[config.mk]
export PLATFORM = ihp-sg13g2
export DESIGN_NAME = spi_xfer_sequencer
export DESIGN_NICKNAME = d
export VERILOG_FILES = /design/src/rtl/spi_seq_pkg.sv /design/src/rtl/spi_cmd_fifo.sv /design/src/rtl/spi_xfer_sequencer.sv
export SDC_FILE = /design/constraint.sdc
export NUM_CORES = 1
export LEC_CHECK = 0
export BUFFER_PORTS_ARGS = -buffer_cell sg13g2_buf_2
export CORE_MARGIN = 20
export CORE_UTILIZATION = 39
export CTS_CLUSTER_DIAMETER = 60
export CTS_CLUSTER_SIZE = 8
export DETAILED_ROUTE_END_ITERATION = 10
export GPL_TIMING_DRIVEN = 0
export REMOVE_ABC_BUFFERS = 1
export SLEW_MARGIN = 5
export SYNTH_ARGS = -nofsm -noshare
export SYNTH_HDL_FRONTEND = slang
export SYNTH_SLANG_ARGS = --single-unit
export TNS_END_PERCENT = 5
[constraint.sdc]
create_clock -name clk -period 1.6 [get_ports clk]
set_input_delay 0.08 -clock clk [delete_from_list [all_inputs] [get_ports clk]]
set_output_delay 0.08 -clock clk [all_outputs]
set_load 0.02 [all_outputs]
[src/rtl/spi_seq_pkg.sv]
// Shared types and constants for the SPI transfer sequencer and its command FIFO.
package spi_seq_pkg;

    localparam int DEF_BIT_WIDTH      = 16;
    localparam int DEF_DEPTH          = 4;
    localparam int DEF_GAP_CYCLES     = 16;
    localparam int DEF_TIMEOUT_CYCLES = 4096;

    // Response word reported when the master never signals done; sliced to BIT_WIDTH.
    localparam logic [63:0] TIMEOUT_RSP = '1;

    typedef enum logic [1:0] {
        IDLE,
        LAUNCH,
        WAIT_DONE,
        GAP
    } seq_state_t;

endpackage

[src/rtl/spi_cmd_fifo.sv]
// Synchronous command FIFO (DEPTH x BIT_WIDTH) with occupancy count; head is read straight
// from the array and registered by the consumer at launch.
module spi_cmd_fifo
    import spi_seq_pkg::*;
#(
    parameter int BIT_WIDTH = DEF_BIT_WIDTH,
    parameter int DEPTH     = DEF_DEPTH
) (
    input  logic                         clk,
    input  logic                         rst_n,
    input  logic                         i_push,
    input  logic [BIT_WIDTH-1:0]         i_push_data,
    input  logic                         i_pop,
    output logic [BIT_WIDTH-1:0]         o_head,
    output logic [$clog2(DEPTH+1)-1:0]   o_count,
    output logic                         o_full,
    output logic                         o_empty
);
    localparam int AW = $clog2(DEPTH);
    localparam int CW = $clog2(DEPTH + 1);

    logic [BIT_WIDTH-1:0] r_mem [DEPTH];
    logic [AW-1:0]        r_wr_ptr;
    logic [AW-1:0]        r_rd_ptr;
    logic [CW-1:0]        r_count;
    logic                 w_do_push;
    logic                 w_do_pop;

    assign o_full    = (r_count == CW'(DEPTH));
    assign o_empty   = (r_count == '0);
    assign o_count   = r_count;
    assign o_head    = r_mem[r_rd_ptr];
    assign w_do_push = i_push && !o_full;
    assign w_do_pop  = i_pop && !o_empty;

    always_ff @(posedge clk) begin
        if (w_do_push) begin
            r_mem[r_wr_ptr] <= i_push_data;
        end
    end

    // Pointers wrap naturally because DEPTH is a power of two.
    always_ff @(posedge clk or negedge rst_n) begin
        if (!rst_n) begin
            r_wr_ptr <= '0;
            r_rd_ptr <= '0;
            r_count  <= '0;
        end else begin
            if (w_do_push) begin
                r_wr_ptr <= r_wr_ptr + 1'b1;
            end
            if (w_do_pop) begin
                r_rd_ptr <= r_rd_ptr + 1'b1;
            end
            case ({w_do_push, w_do_pop})
                2'b10:   r_count <= r_count + 1'b1;
                2'b01:   r_count <= r_count - 1'b1;
                default: r_count <= r_count;
            endcase
        end
    end

endmodule

[src/rtl/spi_xfer_sequencer.sv]
// Queues command words and launches one SPI master frame per word, returning the received word.
// Define SPI_SEQ_TIMEOUT_EN to abort a frame whose done never arrives (sticky err_timeout).
module spi_xfer_sequencer
    import spi_seq_pkg::*;
#(
    parameter int BIT_WIDTH      = DEF_BIT_WIDTH,
    parameter int DEPTH          = DEF_DEPTH,
    parameter int GAP_CYCLES     = DEF_GAP_CYCLES,
    parameter int TIMEOUT_CYCLES = DEF_TIMEOUT_CYCLES
) (
    input  logic                 clk,
    input  logic                 rst_n,
    input  logic                 cmd_valid,
    output logic                 cmd_ready,
    input  logic [BIT_WIDTH-1:0] cmd_data,
    output logic                 rsp_valid,
    input  logic                 rsp_ready,
    output logic [BIT_WIDTH-1:0] rsp_data,
    output logic                 spi_start,
    output logic [BIT_WIDTH-1:0] spi_wdata,
    input  logic                 spi_done,
    input  logic [BIT_WIDTH-1:0] spi_rdata,
    output logic                 busy,
    output logic                 err_timeout
);
    localparam int GW = $clog2(GAP_CYCLES + 1);
    localparam int CW = $clog2(DEPTH + 1);
    localparam logic [BIT_WIDTH-1:0] RSP_ON_TIMEOUT = TIMEOUT_RSP[BIT_WIDTH-1:0];

    seq_state_t           r_state;
    logic [GW-1:0]        r_gap_cnt;
    logic                 r_spi_start;
    logic [BIT_WIDTH-1:0] r_spi_wdata;
    logic                 r_rsp_valid;
    logic [BIT_WIDTH-1:0] r_rsp_data;

    logic                 w_push;
    logic                 w_pop;
    logic                 w_full;
    logic                 w_empty;
    logic [CW-1:0]        w_count;
    logic [BIT_WIDTH-1:0] w_head;
    logic                 w_timeout;

    assign w_push    = cmd_valid && !w_full;
    assign w_pop     = (r_state == LAUNCH);
    assign cmd_ready = !w_full;
    assign spi_start = r_spi_start;
    assign spi_wdata = r_spi_wdata;
    assign rsp_valid = r_rsp_valid;
    assign rsp_data  = r_rsp_data;
    assign busy      = (r_state != IDLE) || (w_count != '0);

    spi_cmd_fifo #(
        .BIT_WIDTH (BIT_WIDTH),
        .DEPTH     (DEPTH)
    ) u_fifo (
        .clk         (clk),
        .rst_n       (rst_n),
        .i_push      (w_push),
        .i_push_data (cmd_data),
        .i_pop       (w_pop),
        .o_head      (w_head),
        .o_count     (w_count),
        .o_full      (w_full),
        .o_empty     (w_empty)
    );

    // A held response blocks launch, so the response register is always free when done arrives.
    always_ff @(posedge clk or negedge rst_n) begin
        if (!rst_n) begin
            r_state     <= IDLE;
            r_gap_cnt   <= '0;
            r_spi_start <= 1'b0;
            r_spi_wdata <= '0;
            r_rsp_valid <= 1'b0;
            r_rsp_data  <= '0;
        end else begin
            r_spi_start <= 1'b0;
            if (r_rsp_valid && rsp_ready) begin
                r_rsp_valid <= 1'b0;
            end
            case (r_state)
                IDLE: begin
                    if (!w_empty && !r_rsp_valid) begin
                        r_state     <= LAUNCH;
                        r_spi_start <= 1'b1;
                        r_spi_wdata <= w_head;
                    end
                end
                LAUNCH: begin
                    r_state <= WAIT_DONE;
                end
                WAIT_DONE: begin
                    if (spi_done || w_timeout) begin
                        r_rsp_valid <= 1'b1;
                        r_rsp_data  <= spi_done ? spi_rdata : RSP_ON_TIMEOUT;
                        r_gap_cnt   <= '0;
                        r_state     <= GAP;
                    end
                end
                GAP: begin
                    if (r_gap_cnt == GW'(GAP_CYCLES - 1)) begin
                        r_state <= IDLE;
                    end else begin
                        r_gap_cnt <= r_gap_cnt + 1'b1;
                    end
                end
                default: r_state <= IDLE;
            endcase
        end
    end

`ifdef SPI_SEQ_TIMEOUT_EN
    localparam int TW = $clog2(TIMEOUT_CYCLES + 1);

    logic [TW-1:0] r_to_cnt;
    logic          r_err_timeout;

    assign w_timeout   = (r_state == WAIT_DONE) && !spi_done && (r_to_cnt == TW'(TIMEOUT_CYCLES - 1));
    assign err_timeout = r_err_timeout;

    always_ff @(posedge clk or negedge rst_n) begin
        if (!rst_n) begin
            r_to_cnt      <= '0;
            r_err_timeout <= 1'b0;
        end else begin
            if (r_state == WAIT_DONE) begin
                r_to_cnt <= r_to_cnt + 1'b1;
            end else begin
                r_to_cnt <= '0;
            end
            if (w_timeout) begin
                r_err_timeout <= 1'b1;
            end
        end
    end
`else
    logic w_unused_timeout_cycles;

    assign w_unused_timeout_cycles = ^TIMEOUT_CYCLES;
    assign w_timeout               = 1'b0;
    assign err_timeout             = 1'b0;
`endif

endmodule

### Word level (Yosys, flattened, before mapping)

Memory sizes are Yosys's and may differ from the RTL's. A register that Yosys moved wholly into a read port is not among the register bits.
Cells that the tools add are included.

| operators by class | value |
|---|---|
| shift-type cells | 0 |
| divide/modulo/power cells | 0 |
| bitwise logic cells | 0 |
| $mul | 0 |
| eq/ne operators | 11 |
| multiplexer cells | 15 |
| magnitude comparators | 0 |
| $add $sub $neg | 5 |
| reduce and logical (&&, ||, !) cells | 20 |

Operators with widths:

| operator | count |
|---|---|
| 5-bit two-way mux | 2 |
| 5-bit one-hot mux with 2 select lines | 1 |
| 2-bit != test (second input constant) | 4 |
| 2-bit one-hot mux with 4 select lines | 1 |
| 1-bit two-way mux | 7 |
| 2-bit equality test (second input constant) | 3 |
| 2-bit two-way mux | 3 |
| 3-bit one-hot mux with 2 select lines | 1 |
| 3-bit AND reduction | 2 |
| 2-bit nonzero test | 3 |
| 5-bit by 1-bit adder with 5-bit output (second input constant) | 1 |
| 5-bit by 4-bit equality test with 1-bit output (second input constant) | 1 |
| 1-bit logical AND | 5 |
| 2-bit by 1-bit adder with 2-bit output (second input constant) | 2 |
| 2-bit by 1-bit equality test with 1-bit output (second input constant) | 2 |
| 1-bit logical NOT | 4 |
| 2-bit AND reduction | 2 |
| 3-bit by 1-bit adder with 3-bit output (second input constant) | 1 |
| 3-bit equality test (second input constant) | 1 |
| 3-bit logical NOT | 1 |
| 3-bit nonzero test | 1 |
| 3-bit by 1-bit subtractor with 3-bit output (second input constant) | 1 |
| 2-bit logical NOT | 1 |
| 1-bit logical OR | 1 |

| word-level totals | value |
|---|---|
| bits in latches | 0 |
| memories kept | 1 |
| register bits after elaboration | 32 |
| bits of input ports | 37 |
| RAM bits | 64 |
| word-level logic and storage cells | 60 |
| ROM bits | 0 |
| output and inout bits | 37 |

Memories:

| memory | depth | bits a word | rd ports | clocked after memory_dff | write ports | line | RTL |
|---|---|---|---|---|---|---|---|
| u_fifo.r_mem | 4 | 16 | 1 | 1 | 1 | spi_cmd_fifo.sv:22 | `logic [BIT_WIDTH-1:0] r_mem [DEPTH];` |

### Depth between registers and ports, before layout

Gate-level depths: netlist of run 1.

| depth | value |
|---|---|
| depth in word-level cells | 6 |
| gate-level depth with buffers | 7 |
| depth with buffers taken out | 4 |

### Modules after synthesis

A second synthesis of run 1 with hierarchy kept.

| second synthesis, totals | value |
|---|---|
| cells, all modules | 323 |
| area total of the unflattened synthesis | 8,999.4 sq um |

By module, submodules not included:

| module | sequential area each (sq um) | area an instance (sq um) | instances | cells each |
|---|---|---|---|---|
| spi_cmd_fifo | 3,478.2 | 5,916.8 | 1 | 203 |
| spi_xfer_sequencer | 2,008.5 | 3,082.6 | 1 | 120 |

### Worst setup path after synthesis of run 1

OpenSTA, ideal clock, no wires.

| timing path | value |
|---|---|
| kind | reg2reg |
| start | reg u_fifo.r_count[0], in the netlist u_fifo.o_count[0] |
| end | mem u_fifo.r_mem[3][10] (netlist name) |
| setup time | 122 ps |
| arrival | 930 ps |
| cell stages (with the launch flop) | 8 |
| required time | 1,478 ps |
| path buffers | 3 |
| period minus slack after synthesis | 1,051 ps |
| path slack | 549 ps |
| cells stage by stage | dfrbpq_1 > inv_4 > nand3_1 > buf_4 > and4_1 > buf_8 > buf_16 > mux2_1 |

| between the ends | value |
|---|---|
| word-level cells in the longest chain between the ends | 6 |

Ends and longest elaborated chain:

| item | line | RTL |
|---|---|---|
| start, declared | spi_cmd_fifo.sv:25 | `logic [CW-1:0] r_count;` |
| start signal, assigned | spi_cmd_fifo.sv:56 | `2'b10: r_count <= r_count + 1'b1;` |
| start signal, assigned | spi_cmd_fifo.sv:57 | `2'b01: r_count <= r_count - 1'b1;` |
| start signal, assigned | spi_cmd_fifo.sv:58 | `default: r_count <= r_count;` |
| 3-bit equality test * | spi_cmd_fifo.sv:29 | `assign o_full = (r_count == CW'(DEPTH));` |
| 1-bit logical NOT * | - |  |
| net cmd_ready | spi_xfer_sequencer.sv:14 | `output logic cmd_ready,` |
| 1-bit logical AND | spi_xfer_sequencer.sv:45 | `assign w_push = cmd_valid && !w_full;` |
| 1-bit logical AND * | spi_cmd_fifo.sv:33 | `assign w_do_push = i_push && !o_full;` |
| 1-bit two-way mux * | spi_cmd_fifo.sv:37 | `if (w_do_push) begin` |
| 1-bit two-way mux (implied by the code) * | spi_cmd_fifo.sv:38 | `r_mem[r_wr_ptr] <= i_push_data;` |
| end, declared | spi_cmd_fifo.sv:22 |  |

The timed path passes the listed nets; every way through them passes the cells marked *.

### Worst setup path in the final report of run 1

| timing path | value |
|---|---|
| start | reg u_fifo.r_count[0], in the netlist u_fifo.o_count[0] |
| end | mem u_fifo.r_mem[3][0] (netlist name) |

| between the ends | value |
|---|---|
| word-level cells in the longest chain between the ends | 6 |

Ends and longest elaborated chain:

| item | line |
|---|---|
| 3-bit equality test * | spi_cmd_fifo.sv:29 |
| 1-bit logical NOT * | spi_cmd_fifo.sv:33, spi_xfer_sequencer.sv:45 |
| 1-bit logical AND | spi_xfer_sequencer.sv:45 |
| 1-bit logical AND * | spi_cmd_fifo.sv:33 |
| 1-bit two-way mux * | spi_cmd_fifo.sv:37 |
| 1-bit two-way mux (implied by the code) * | spi_cmd_fifo.sv:38 |

Every way passes the cells marked *; elsewhere a longest branch is shown, timed or not.

==> results of run 1 <==
-- logic make-up after synthesis --
family | after synthesis
multiplexers | 113
flip-flops | 112
AND/OR/NAND/NOR | 42
buffers and inverters | 28
AO/OA/AOI/OAI | 17
XOR/XNOR | 4
other | 2
-- layer usage --
metal | part of all wire, % | GRT usage [%]
Metal2 | 54 | 15.4
Metal3 | 46 | 9.62
Metal4 | 0.25 | 0
Metal5 | 0 | 0
-- power groups by stage --
stage / clock network (mW) / registers [mW] / logic (mW)
4_1_cts: 2.31 / 6.13 / 2.87
6_report: 2.26 / 6.12 / 2.85
5_1_grt: 2.40 / 6.22 / 3.06
2_1_floorplan: 0 / 6.32 / 1.74
3_3_place_gp: 0 / 6.28 / 2.54
3_5_place_dp: 0 / 6.16 / 2.79
-- stage by stage --
stage	cell area (µm²)	TNS, ns
2_1_floorplan	9040	-5.12
3_3_place_gp	9690	-32.36
3_5_place_dp	9920	-2.76
4_1_cts	11200	0
5_1_grt	11200	0
6_report	11200	0
-- critical path: cells and delay by family, from the launching register on --
family,cells,cell delay [ns]
buffers and inverters,3,0.49
multiplexers,1,0.21
flip-flops,1,0.29
AND/OR/NAND/NOR,2,0.39
-- registers in the layout, indices dropped and copies added, names as in the netlist --
name and cells:
u_fifo.o_count 3, u_fifo.r_wr_ptr 2, rsp_data 16, r_gap_cnt 5, spi_wdata 16, r_state 2, u_fifo.r_mem 64, u_fifo.r_rd_ptr 2
rsp_valid 1, spi_start 1
-- cell usage in the layout, fill, tap and decap left out, types with 2 or more instances in the layout --
cell type      synthesis  final
dlygate4sd3_1          0     32
dfrbpq_1             112    112
mux4_1                16     16
mux2_2                12     12
nand3b_1               4      4
mux2_1                85     85
nand3_1                6      6
or2_1                  2      2
inv_1                  5      5
buf_16                 2     16
buf_2                  6     81
and2_1                 2      2
tiehi                  1     64
nor3_1                 3      3
buf_1                  1     22
nand2_1                6      6
inv_4                  2      2
xnor2_1                3      3
and3_1                 3      3
o21ai_1               10     10
and4_1                 4      4
nor2_1                 6      6
a21oi_1                6      6
-- worst max-delay path by stage --
stage / end / cells after the start
final: u_fifo.r_mem[3][0] / 6
after CTS: u_fifo.r_mem[0][12] / 6
after global routing: u_fifo.r_mem[2][9] / 6
after global placement: spi_wdata[4] / 3
after detailed placement: u_fifo.r_mem[3][0] / 6
after floorplan: spi_wdata[0] / 3
-- repair_timing --
action                                  4_1_cts  5_1_grt
hold endpoints to repair                     59        0
gates resized for setup                       7        2
setup buffers                                 0        0
hold buffers                                 32        0
pin swaps                                     0        1
endpoints found under the setup margin       32       17
-- layout make-up --
| class | count | area [µm²] |
|---|---|---|
| fill | 1173 | 11100 |
| sequential | 112 | 5490 |
| multi-input combinational | 176 | 3030 |
| timing repair buffer | 135 | 1420 |
| clock buffer | 17 | 749 |
| tie | 65 | 472 |
| inverter | 7 | 49.0 |
==> results.sh, run 1 <==
export IMPL_finalPower_mw=11.2
export IMPL_fmax_mhz=672
export IMPL_tap_cells=0
export IMPL_path_class="flip-flop to flip-flop"
export IMPL_power_frac_seq_pct=54.5
export IMPL_cts_made_buffers=17
export IMPL_final_antenna_net_count=0
export IMPL_worstPathArrival_ns=1.66
export IMPL_dp_cells=463
export IMPL_p_switching_mw=2.42
export IMPL_drv_cap=0
export IMPL_status="finished, violations left"
export IMPL_die_area_mm2=0.0367
export IMPL_synth_compound_gate_area_share_pct=1.78
export IMPL_initial_core_util_pct=40.2
export IMPL_fin_crit_sh_pct=93.0
export IMPL_slew_viol_final=0
export IMPL_yosys_area_share_simple_pct=4.69
export IMPL_io_buffers=72
export IMPL_hold_start="cmd_data[12]"
export IMPL_dieHeight_um=192
export IMPL_crit_start="u_fifo.o_count[0]"
export IMPL_p_leak_nw=784
export IMPL_cts_buffer_depth=2
export IMPL_metal2_length_um=8760
export IMPL_drive_above_1_share_pct=22.3
export IMPL_synth_comb_area_leader="multiplexers"
export IMPL_pin_count=74
export IMPL_power_frac_comb_pct=25.4
export IMPL_avgRoutedWirePerCell_um=31.6
export IMPL_gp_congestion=0.512
export IMPL_worstMarginPinSlew_ns=0.438
export IMPL_yosysTopAreaCell="dfrbpq_1"
export IMPL_grt_pass1_wl_um=24700
export IMPL_drt_iter0_markers=158
export IMPL_wl_metal4_um=40
export IMPL_cts_tree="built"
export IMPL_rsz0062_at_grt="false"
export IMPL_clkPwrFrac_pct=20.2
export IMPL_dp_slack_ns=-0.112
export IMPL_htree_levels=4
export IMPL_grt_max_degree=17
export IMPL_worstPathRequired_ns=1.78
export IMPL_crit_path_top_delay_cell="dfrbpq_1"
export IMPL_clock_latency_ns=0.29
export IMPL_worst_r2r_cell_count=6
export IMPL_fin_ws_ns=0.113
export IMPL_slowest_delay_ns=0.29
export IMPL_crit_fanout=8
export IMPL_grt_pass1_vias=3324
export IMPL_root_buffer="buf_8"
export IMPL_stdcell_count=512
export IMPL_crit_path_frequent_cell="buf_2"
export IMPL_holdPathEnd="u_fifo.r_mem[2][12]"
export IMPL_drv_fanout=1
export IMPL_regToRegEndpoint="u_fifo.r_mem[3][0]"
export IMPL_period_needed_ns=1.49
export IMPL_ff2ff_setup_slack_ns=0.11
export IMPL_grt_use_total_pct=6.10
export IMPL_vdd_ir_drop_max_v=0.00559
export IMPL_hold_ws_ns=0.0101
export IMPL_synth_common_cells="dfrbpq_1 (112), mux2_1 (85), mux4_1 (16), mux2_2 (12), o21ai_1 (10)"
export IMPL_p_per_area_mw_per_mm2=1000
export IMPL_yosysSeqAreaShare_pct=61.2
export IMPL_worst_setup_path_end_kind="flip-flop"
export IMPL_crit_chain="inv_4, nand3_1, and4_1, buf_2, buf_2, mux2_2"
export IMPL_grt_overflow=0
export IMPL_ys_seq_elements=112
export IMPL_hold_path_class="input pin to flip-flop"
export IMPL_synthMuxAreaShare_pct=26.7
export IMPL_synth_area_leaders="dfrbpq_1 (61%), mux2_1 (17%), mux4_1 (6.8%), mux2_2 (2.7%), buf_8 (1.8%)"
export IMPL_final_core_util_pct=50.3
export IMPL_antennaDiodeCount=0
export IMPL_r2r_start="u_fifo.o_count[0]"
export IMPL_whs_path_depth=2
export IMPL_cts_sinks=112
export IMPL_area_delta_synth_final_pct=24.9
export IMPL_finalWirelength_um=16200
export IMPL_avgViaCountPerCell=5.82
export IMPL_coreArea_mm2=0.0223
export IMPL_setup_viol=0
export IMPL_yosysMostFrequentCell="dfrbpq_1"
export IMPL_violations="max-fanout violations"
export IMPL_yosysTopAreaCellShare_pct=61.2
export IMPL_antenna_found_initial=0
export IMPL_yosysWarnings=1
export IMPL_synth_area_per_cell_um2=28.2
export IMPL_swShare_pct=21.5
export IMPL_hold_viol=0
export IMPL_finalClockSkew_ns=0.00340
export IMPL_dr_wl_metal3_um=7390
export IMPL_slew_headroom_pct=82.5
export IMPL_start_kind="flip-flop"
export IMPL_synth_distinct_cells=33
export IMPL_vias=2982
export IMPL_synth_xor_area_share_pct=0.647
export IMPL_rows=39
export IMPL_final_nets=551
export IMPL_drc_errors=0
export IMPL_syn_inst=318
export IMPL_die_width_um=192
export IMPL_ys_dominant_reg_cell="dfrbpq_1"
export IMPL_synth_area_mm2=0.00897
export IMPL_clk_pin_slew_worst_paths_ns=0.03
export IMPL_hpwl_um=11700
export IMPL_p_int_mw=8.81
export IMPL_firstDrtPassIters=4
Note: power is estimated with default switching activity, not from simulation.
==> run 2: changes to the inputs <==
MAX_ROUTING_LAYER = Metal4   (was not set)
==> results.sh, run 2 (synthesis results as in run 1) <==
export IMPL_hpwl_um=11700
export IMPL_grt_pass1_vias=3350
export IMPL_crit_path_top_delay_cell="dfrbpq_1"
export IMPL_avgViaCountPerCell=5.89
export IMPL_hold_ws_ns=0.0825
export IMPL_cp_top_family="buffers and inverters"
export IMPL_regMostFlops="u_fifo.r_mem"
export IMPL_finalPower_mw=11.2
export IMPL_power_frac_comb_pct=25.4
export IMPL_p_int_mw=8.81
export IMPL_antenna_found_initial=0
export IMPL_slowest_delay_ns=0.29
export IMPL_finalWirelength_um=16200
export IMPL_slew_headroom_pct=82.5
export IMPL_p_per_area_mw_per_mm2=1000
export IMPL_busiest_layer="Metal2"
export IMPL_rsz0062_at_grt="false"
export IMPL_final_cell_mix="dfrbpq_1 (112), mux2_1 (85), buf_2 (81), tiehi (64), dlygate4sd3_1 (33)"
export IMPL_path_class="flip-flop to flip-flop"
export IMPL_hold_path_class="input pin to flip-flop"
export IMPL_crit_path_frequent_cell="buf_2"
export IMPL_cts_tree="built"
export IMPL_drive_above_1_share_pct=22.2
export IMPL_hold_viol=0
export IMPL_status="finished, violations left"
export IMPL_pin_count=74
export IMPL_crit_chain="inv_4, nand3_1, and4_1, buf_2, buf_2, mux2_2"
export IMPL_vdd_ir_drop_max_v=0.00559
export IMPL_antennaDiodeCount=0
export IMPL_setup_tns_ns=0
export IMPL_nFillCells=1173
export IMPL_fin_crit_sh_pct=92.8
export IMPL_finalClockSkew_ns=0.00363
export IMPL_ff2ff_setup_slack_ns=0.12
export IMPL_cts_sinks=112
export IMPL_area_delta_synth_final_pct=25.1
export IMPL_hold_start="spi_done"
export IMPL_r2r_start="u_fifo.o_count[0]"
export IMPL_gp_congestion=0.634
export IMPL_p_switching_mw=2.41
export IMPL_crit_buf_inv=3
export IMPL_drt_iter0_markers=102
export IMPL_tap_cells=0
export IMPL_io_buffers=72
export IMPL_root_buffer="buf_8"
export IMPL_coreArea_mm2=0.0223
export IMPL_worst_r2r_cell_count=6
export IMPL_largest_register_ffs=64
export IMPL_grt_use_total_pct=8.47
export IMPL_holdPathEnd="r_gap_cnt[3]"
export IMPL_vias=3021
export IMPL_avgRoutedWirePerCell_um=31.5
export IMPL_setup_viol=0
export IMPL_htree_levels=4
export IMPL_final_common_cell="dfrbpq_1"
export IMPL_period_needed_ns=1.48
export IMPL_grt_max_degree=17
export IMPL_final_nets=552
export IMPL_cts_made_buffers=17
export IMPL_worstPathRequired_ns=1.78
export IMPL_slew_viol_final=0
export IMPL_drc_errors=0
export IMPL_initial_core_util_pct=40.2
export IMPL_clock_latency_ns=0.30
export IMPL_die_area_mm2=0.0367
export IMPL_regArea_mm2=0.00549
export IMPL_worstPathArrival_ns=1.66
export IMPL_p_leak_nw=783
export IMPL_dieHeight_um=192
export IMPL_grt_pass1_wl_um=24700
export IMPL_grt_overflow=0
export IMPL_worst_setup_path_end_kind="flip-flop"
export IMPL_multiInputGateArea_mm2=0.00303
export IMPL_clkPwrFrac_pct=20.2
export IMPL_power_frac_seq_pct=54.5
export IMPL_swShare_pct=21.5
export IMPL_grt_use_metal3_pct=9.63
export IMPL_rows=39
export IMPL_fmax_mhz=674
export IMPL_die_width_um=192
export IMPL_worstMarginPinSlew_ns=0.438
export IMPL_crit_fanout=8
export IMPL_start_kind="flip-flop"
export IMPL_whs_path_depth=4
export IMPL_regToRegEndpoint="u_fifo.r_mem[1][4]"
export IMPL_drv_cap=0
export IMPL_drv_fanout=1
export IMPL_grtUsagemetal2_pct=15.4
export IMPL_final_antenna_net_count=0
export IMPL_firstDrtPassIters=4
export IMPL_gr_usage_metal4_pct=0
export IMPL_cts_buffer_depth=2
export IMPL_clk_pin_slew_worst_paths_ns=0.03
export IMPL_violations="max-fanout violations"
-- run 2: cell count changes in the layout (fill, tap and decap cells not counted), sizes merged --
cell and change:
dlygate4sd3 +1
-- run 2: what timing repair did --
action,CTS,global route
pin swaps,0,1
setup buffers,0,0
hold buffers,32,1
resized for setup,7,2
hold endpoints to repair,59,1
setup endpoints to repair,32,17
-- run 2: stage by stage --
step	area (µm²)	cells	setup slack (ns)	utilization, %
floorplan	9040	360	-0.291	-
global placement	9690	432	-1.41	43.5
detailed placement	9920	463	-0.112	44.5
CTS	11200	512	0.0159	50.2
global route	11200	513	0.00439	50.3
finish	11200	513	0.116	50.3
-- run 2: cell type report --
cell class                      count  share of cell area (%)
Clock buffer                       17                    6.68
Inverter                            7                   0.437
Multi-Input combinational cell    176                    27.0
Sequential cell                   112                    48.9
Tie cell                           65                    4.20
Timing Repair Buffer              136                    12.8
-- run 2: metal layers --
layer | up-vias | wire length, µm
Metal1 | 1590 | -
Metal2 | 1409 | 8560
Metal3 | 22 | 7390
Metal4 | 0 | 212
Metal5 | - | 0
-- run 2: worst max path at each step --
| stage | start | endpoint | depth (start not counted) | slack [ns] |
|---|---|---|---|---|
| 3_3_place_gp | u_fifo.o_count[0] | spi_wdata[4] | 3 | -1.41 |
| 6_report | u_fifo.o_count[0] | u_fifo.r_mem[1][4] | 6 | 0.12 |
| 4_1_cts | u_fifo.o_count[0] | u_fifo.r_mem[0][12] | 6 | 0.02 |
| 2_1_floorplan | u_fifo.o_count[0] | spi_wdata[0] | 3 | -0.29 |
| 3_5_place_dp | u_fifo.o_count[0] | u_fifo.r_mem[3][0] | 6 | -0.11 |
| 5_1_grt | u_fifo.o_count[0] | u_fifo.r_mem[2][9] | 6 | 0.004 |
-- run 2: power by group through the flow --
stage               sequential (mW)  clock (mW)  combinational (mW)
floorplan                      6.32           0                1.74
global placement               6.28           0                2.54
detailed placement             6.16           0                2.79
CTS                            6.13        2.31                2.87
global route                   6.22        2.40                3.06
finish                         6.12        2.26                2.85
-- run 2: worst reg2reg max path, stage by stage (launching register included) --
cell and delay [ns]:
dfrbpq_1 0.29, inv_4 0.06, nand3_1 0.12, and4_1 0.27
buf_2 0.20, buf_2 0.22, mux2_2 0.22
==> run 3: changes to the inputs <==
CTS_BUF_LIST = sg13g2_buf_2 sg13g2_buf_4 sg13g2_buf_8   (was not set)
==> results.sh, run 3 (synthesis results as in run 1) <==
export IMPL_area_delta_synth_final_pct=15.4
export IMPL_tap_cells=0
export IMPL_final_cell_mix="dfrbpq_1 (112), mux2_1 (85), buf_2 (81), tiehi (64), buf_1 (22)"
export IMPL_drc_errors=0
export IMPL_grt_pass1_vias=3228
export IMPL_top_layer_used="Metal4"
export IMPL_power_frac_seq_pct=59.2
export IMPL_power_frac_comb_pct=27.0
export IMPL_finalClockSkew_ns=0.00442
export IMPL_crit_chain="inv_4, nand3_1, and4_1, buf_2, buf_2, mux2_2"
export IMPL_cts_made_buffers=17
export IMPL_p_leak_nw=813
export IMPL_final_nets=520
export IMPL_drv_cap=0
export IMPL_avgRoutedWirePerCell_um=32.2
export IMPL_clkPwrFrac_pct=13.8
export IMPL_p_int_mw=8.05
export IMPL_finalWirelength_um=15500
export IMPL_crit_path_frequent_cell="buf_2"
export IMPL_cts_buffer_depth=2
export IMPL_post_cts_setup_buffer_count=0
export IMPL_period_needed_ns=1.49
export IMPL_root_buffer="buf_8"
export IMPL_vdd_ir_drop_max_v=0.00734
export IMPL_antenna_found_initial=0
export IMPL_grt_pass1_wl_um=23400
export IMPL_final_core_util_pct=46.4
export IMPL_placed_area_mm2=0.00992
export IMPL_cts_sinks=112
export IMPL_final_antenna_net_count=0
export IMPL_hold_path_class="input pin to flip-flop"
export IMPL_crit_fanout=8
export IMPL_crit_buf_inv=3
export IMPL_violations="max-fanout violations"
export IMPL_clock_latency_ns=0.24
export IMPL_htree_levels=4
export IMPL_slew_viol_final=0
export IMPL_io_buffers=72
export IMPL_start_kind="flip-flop"
export IMPL_rows=39
export IMPL_p_switching_mw=2.27
export IMPL_status="finished, violations left"
export IMPL_drv_fanout=1
export IMPL_cp_top_family="buffers and inverters"
export IMPL_die_width_um=192
export IMPL_slowest_delay_ns=0.29
export IMPL_regMostFlops="u_fifo.r_mem"
export IMPL_hpwl_um=11700
export IMPL_fmax_mhz=671
export IMPL_dieHeight_um=192
export IMPL_initial_core_util_pct=40.2
export IMPL_pin_count=74
export IMPL_path_class="flip-flop to flip-flop"
export IMPL_setup_viol=0
export IMPL_worstMarginPinSlew_ns=0.429
export IMPL_dr_wl_metal3_um=7300
export IMPL_slew_headroom_pct=82.9
export IMPL_clk_pin_slew_worst_paths_ns=0.03
export IMPL_drt_iter0_markers=93
export IMPL_firstDrtPassIters=4
export IMPL_final_common_cell="dfrbpq_1"
export IMPL_gp_congestion=0.634
export IMPL_drive_above_1_share_pct=23.7
export IMPL_crit_path_top_delay_cell="dfrbpq_1"
export IMPL_grt_use_total_pct=8.11
export IMPL_worstPathRequired_ns=1.71
export IMPL_fin_crit_sh_pct=93.1
export IMPL_coreArea_mm2=0.0223
export IMPL_worst_setup_path_end_kind="flip-flop"
export IMPL_avgViaCountPerCell=6.04
export IMPL_grt_overflow=0
export IMPL_largest_register_ffs=64
export IMPL_hold_viol=0
export IMPL_wl_metal4_um=196
export IMPL_antennaDiodeCount=0
export IMPL_die_area_mm2=0.0367
export IMPL_cts_tree="built"
export IMPL_vias=2904
export IMPL_rsz0062_at_grt="false"
export IMPL_final_area_mm2=0.0103
export IMPL_worstPathArrival_ns=1.60
export IMPL_grt_max_degree=17
export IMPL_p_per_area_mw_per_mm2=997
export IMPL_swShare_pct=22.0
export IMPL_metal2_length_um=8010
run 3: final cells by class:
type	instances	area, µm²
Clock buffer	17	401
Sequential cell	112	5490
Timing Repair Buffer	104	911
Multi-Input combinational cell	176	3030
Inverter	7	49.0
Tie cell	65	472
Fill cell	1246	11900
run 3: worst paths after layout:
check,startpoint,end,slack (ns),depth (start not counted)
min reg2reg,r_gap_cnt[4],r_gap_cnt[4],0.30,1
min in group asynchronous,rst_n,spi_wdata[9],0.19,2
max reg2reg,u_fifo.o_count[0],u_fifo.r_mem[3][3],0.11,6
max,u_fifo.o_count[0],u_fifo.r_mem[3][3],0.11,6
max in group asynchronous,rst_n,spi_wdata[5],0.87,3
min,spi_rdata[2],rsp_data[2],0.04,2
run 3: metal layers:
| layer | vias up | global-route usage, % |
|---|---|---|
| Metal5 | - | - |
| Metal4 | 0 | 0.110 |
| Metal3 | 29 | 9.65 |
| Metal2 | 1355 | 14.1 |
| Metal1 | 1520 | - |
run 3: what timing repair did:
item	CTS	global route
hold endpoints to repair	1	0
cloned	0	0
hold buffers	1	0
setup endpoints to repair	32	24
gates resized for setup	6	3
pin swaps	0	0
run 3: through the flow:
| stage | instances | TNS, ns | hold WS (ns) | power, mW | setup slack [ns] |
|---|---|---|---|---|---|
| after detailed placement | 463 | -2.76 | 0.221 | 8.95 | -0.112 |
| after CTS | 481 | 0 | 0.0179 | 10.4 | 0.00183 |
| after floorplan | 360 | -5.12 | 0.154 | 8.06 | -0.291 |
| after global routing | 481 | 0 | 0.0120 | 10.8 | 0.00382 |
| final | 481 | 0 | 0.0411 | 10.3 | 0.111 |
| after global placement | 432 | -32.36 | 0.218 | 8.82 | -1.41 |
run 3: power groups by stage:
stage / clock network, mW / logic [mW] / registers (mW)
5_1_grt: 1.54 / 3.00 / 6.21
4_1_cts: 1.46 / 2.82 / 6.12
3_5_place_dp: 0 / 2.79 / 6.16
2_1_floorplan: 0 / 1.74 / 6.32
3_3_place_gp: 0 / 2.54 / 6.28
6_report: 1.42 / 2.79 / 6.11
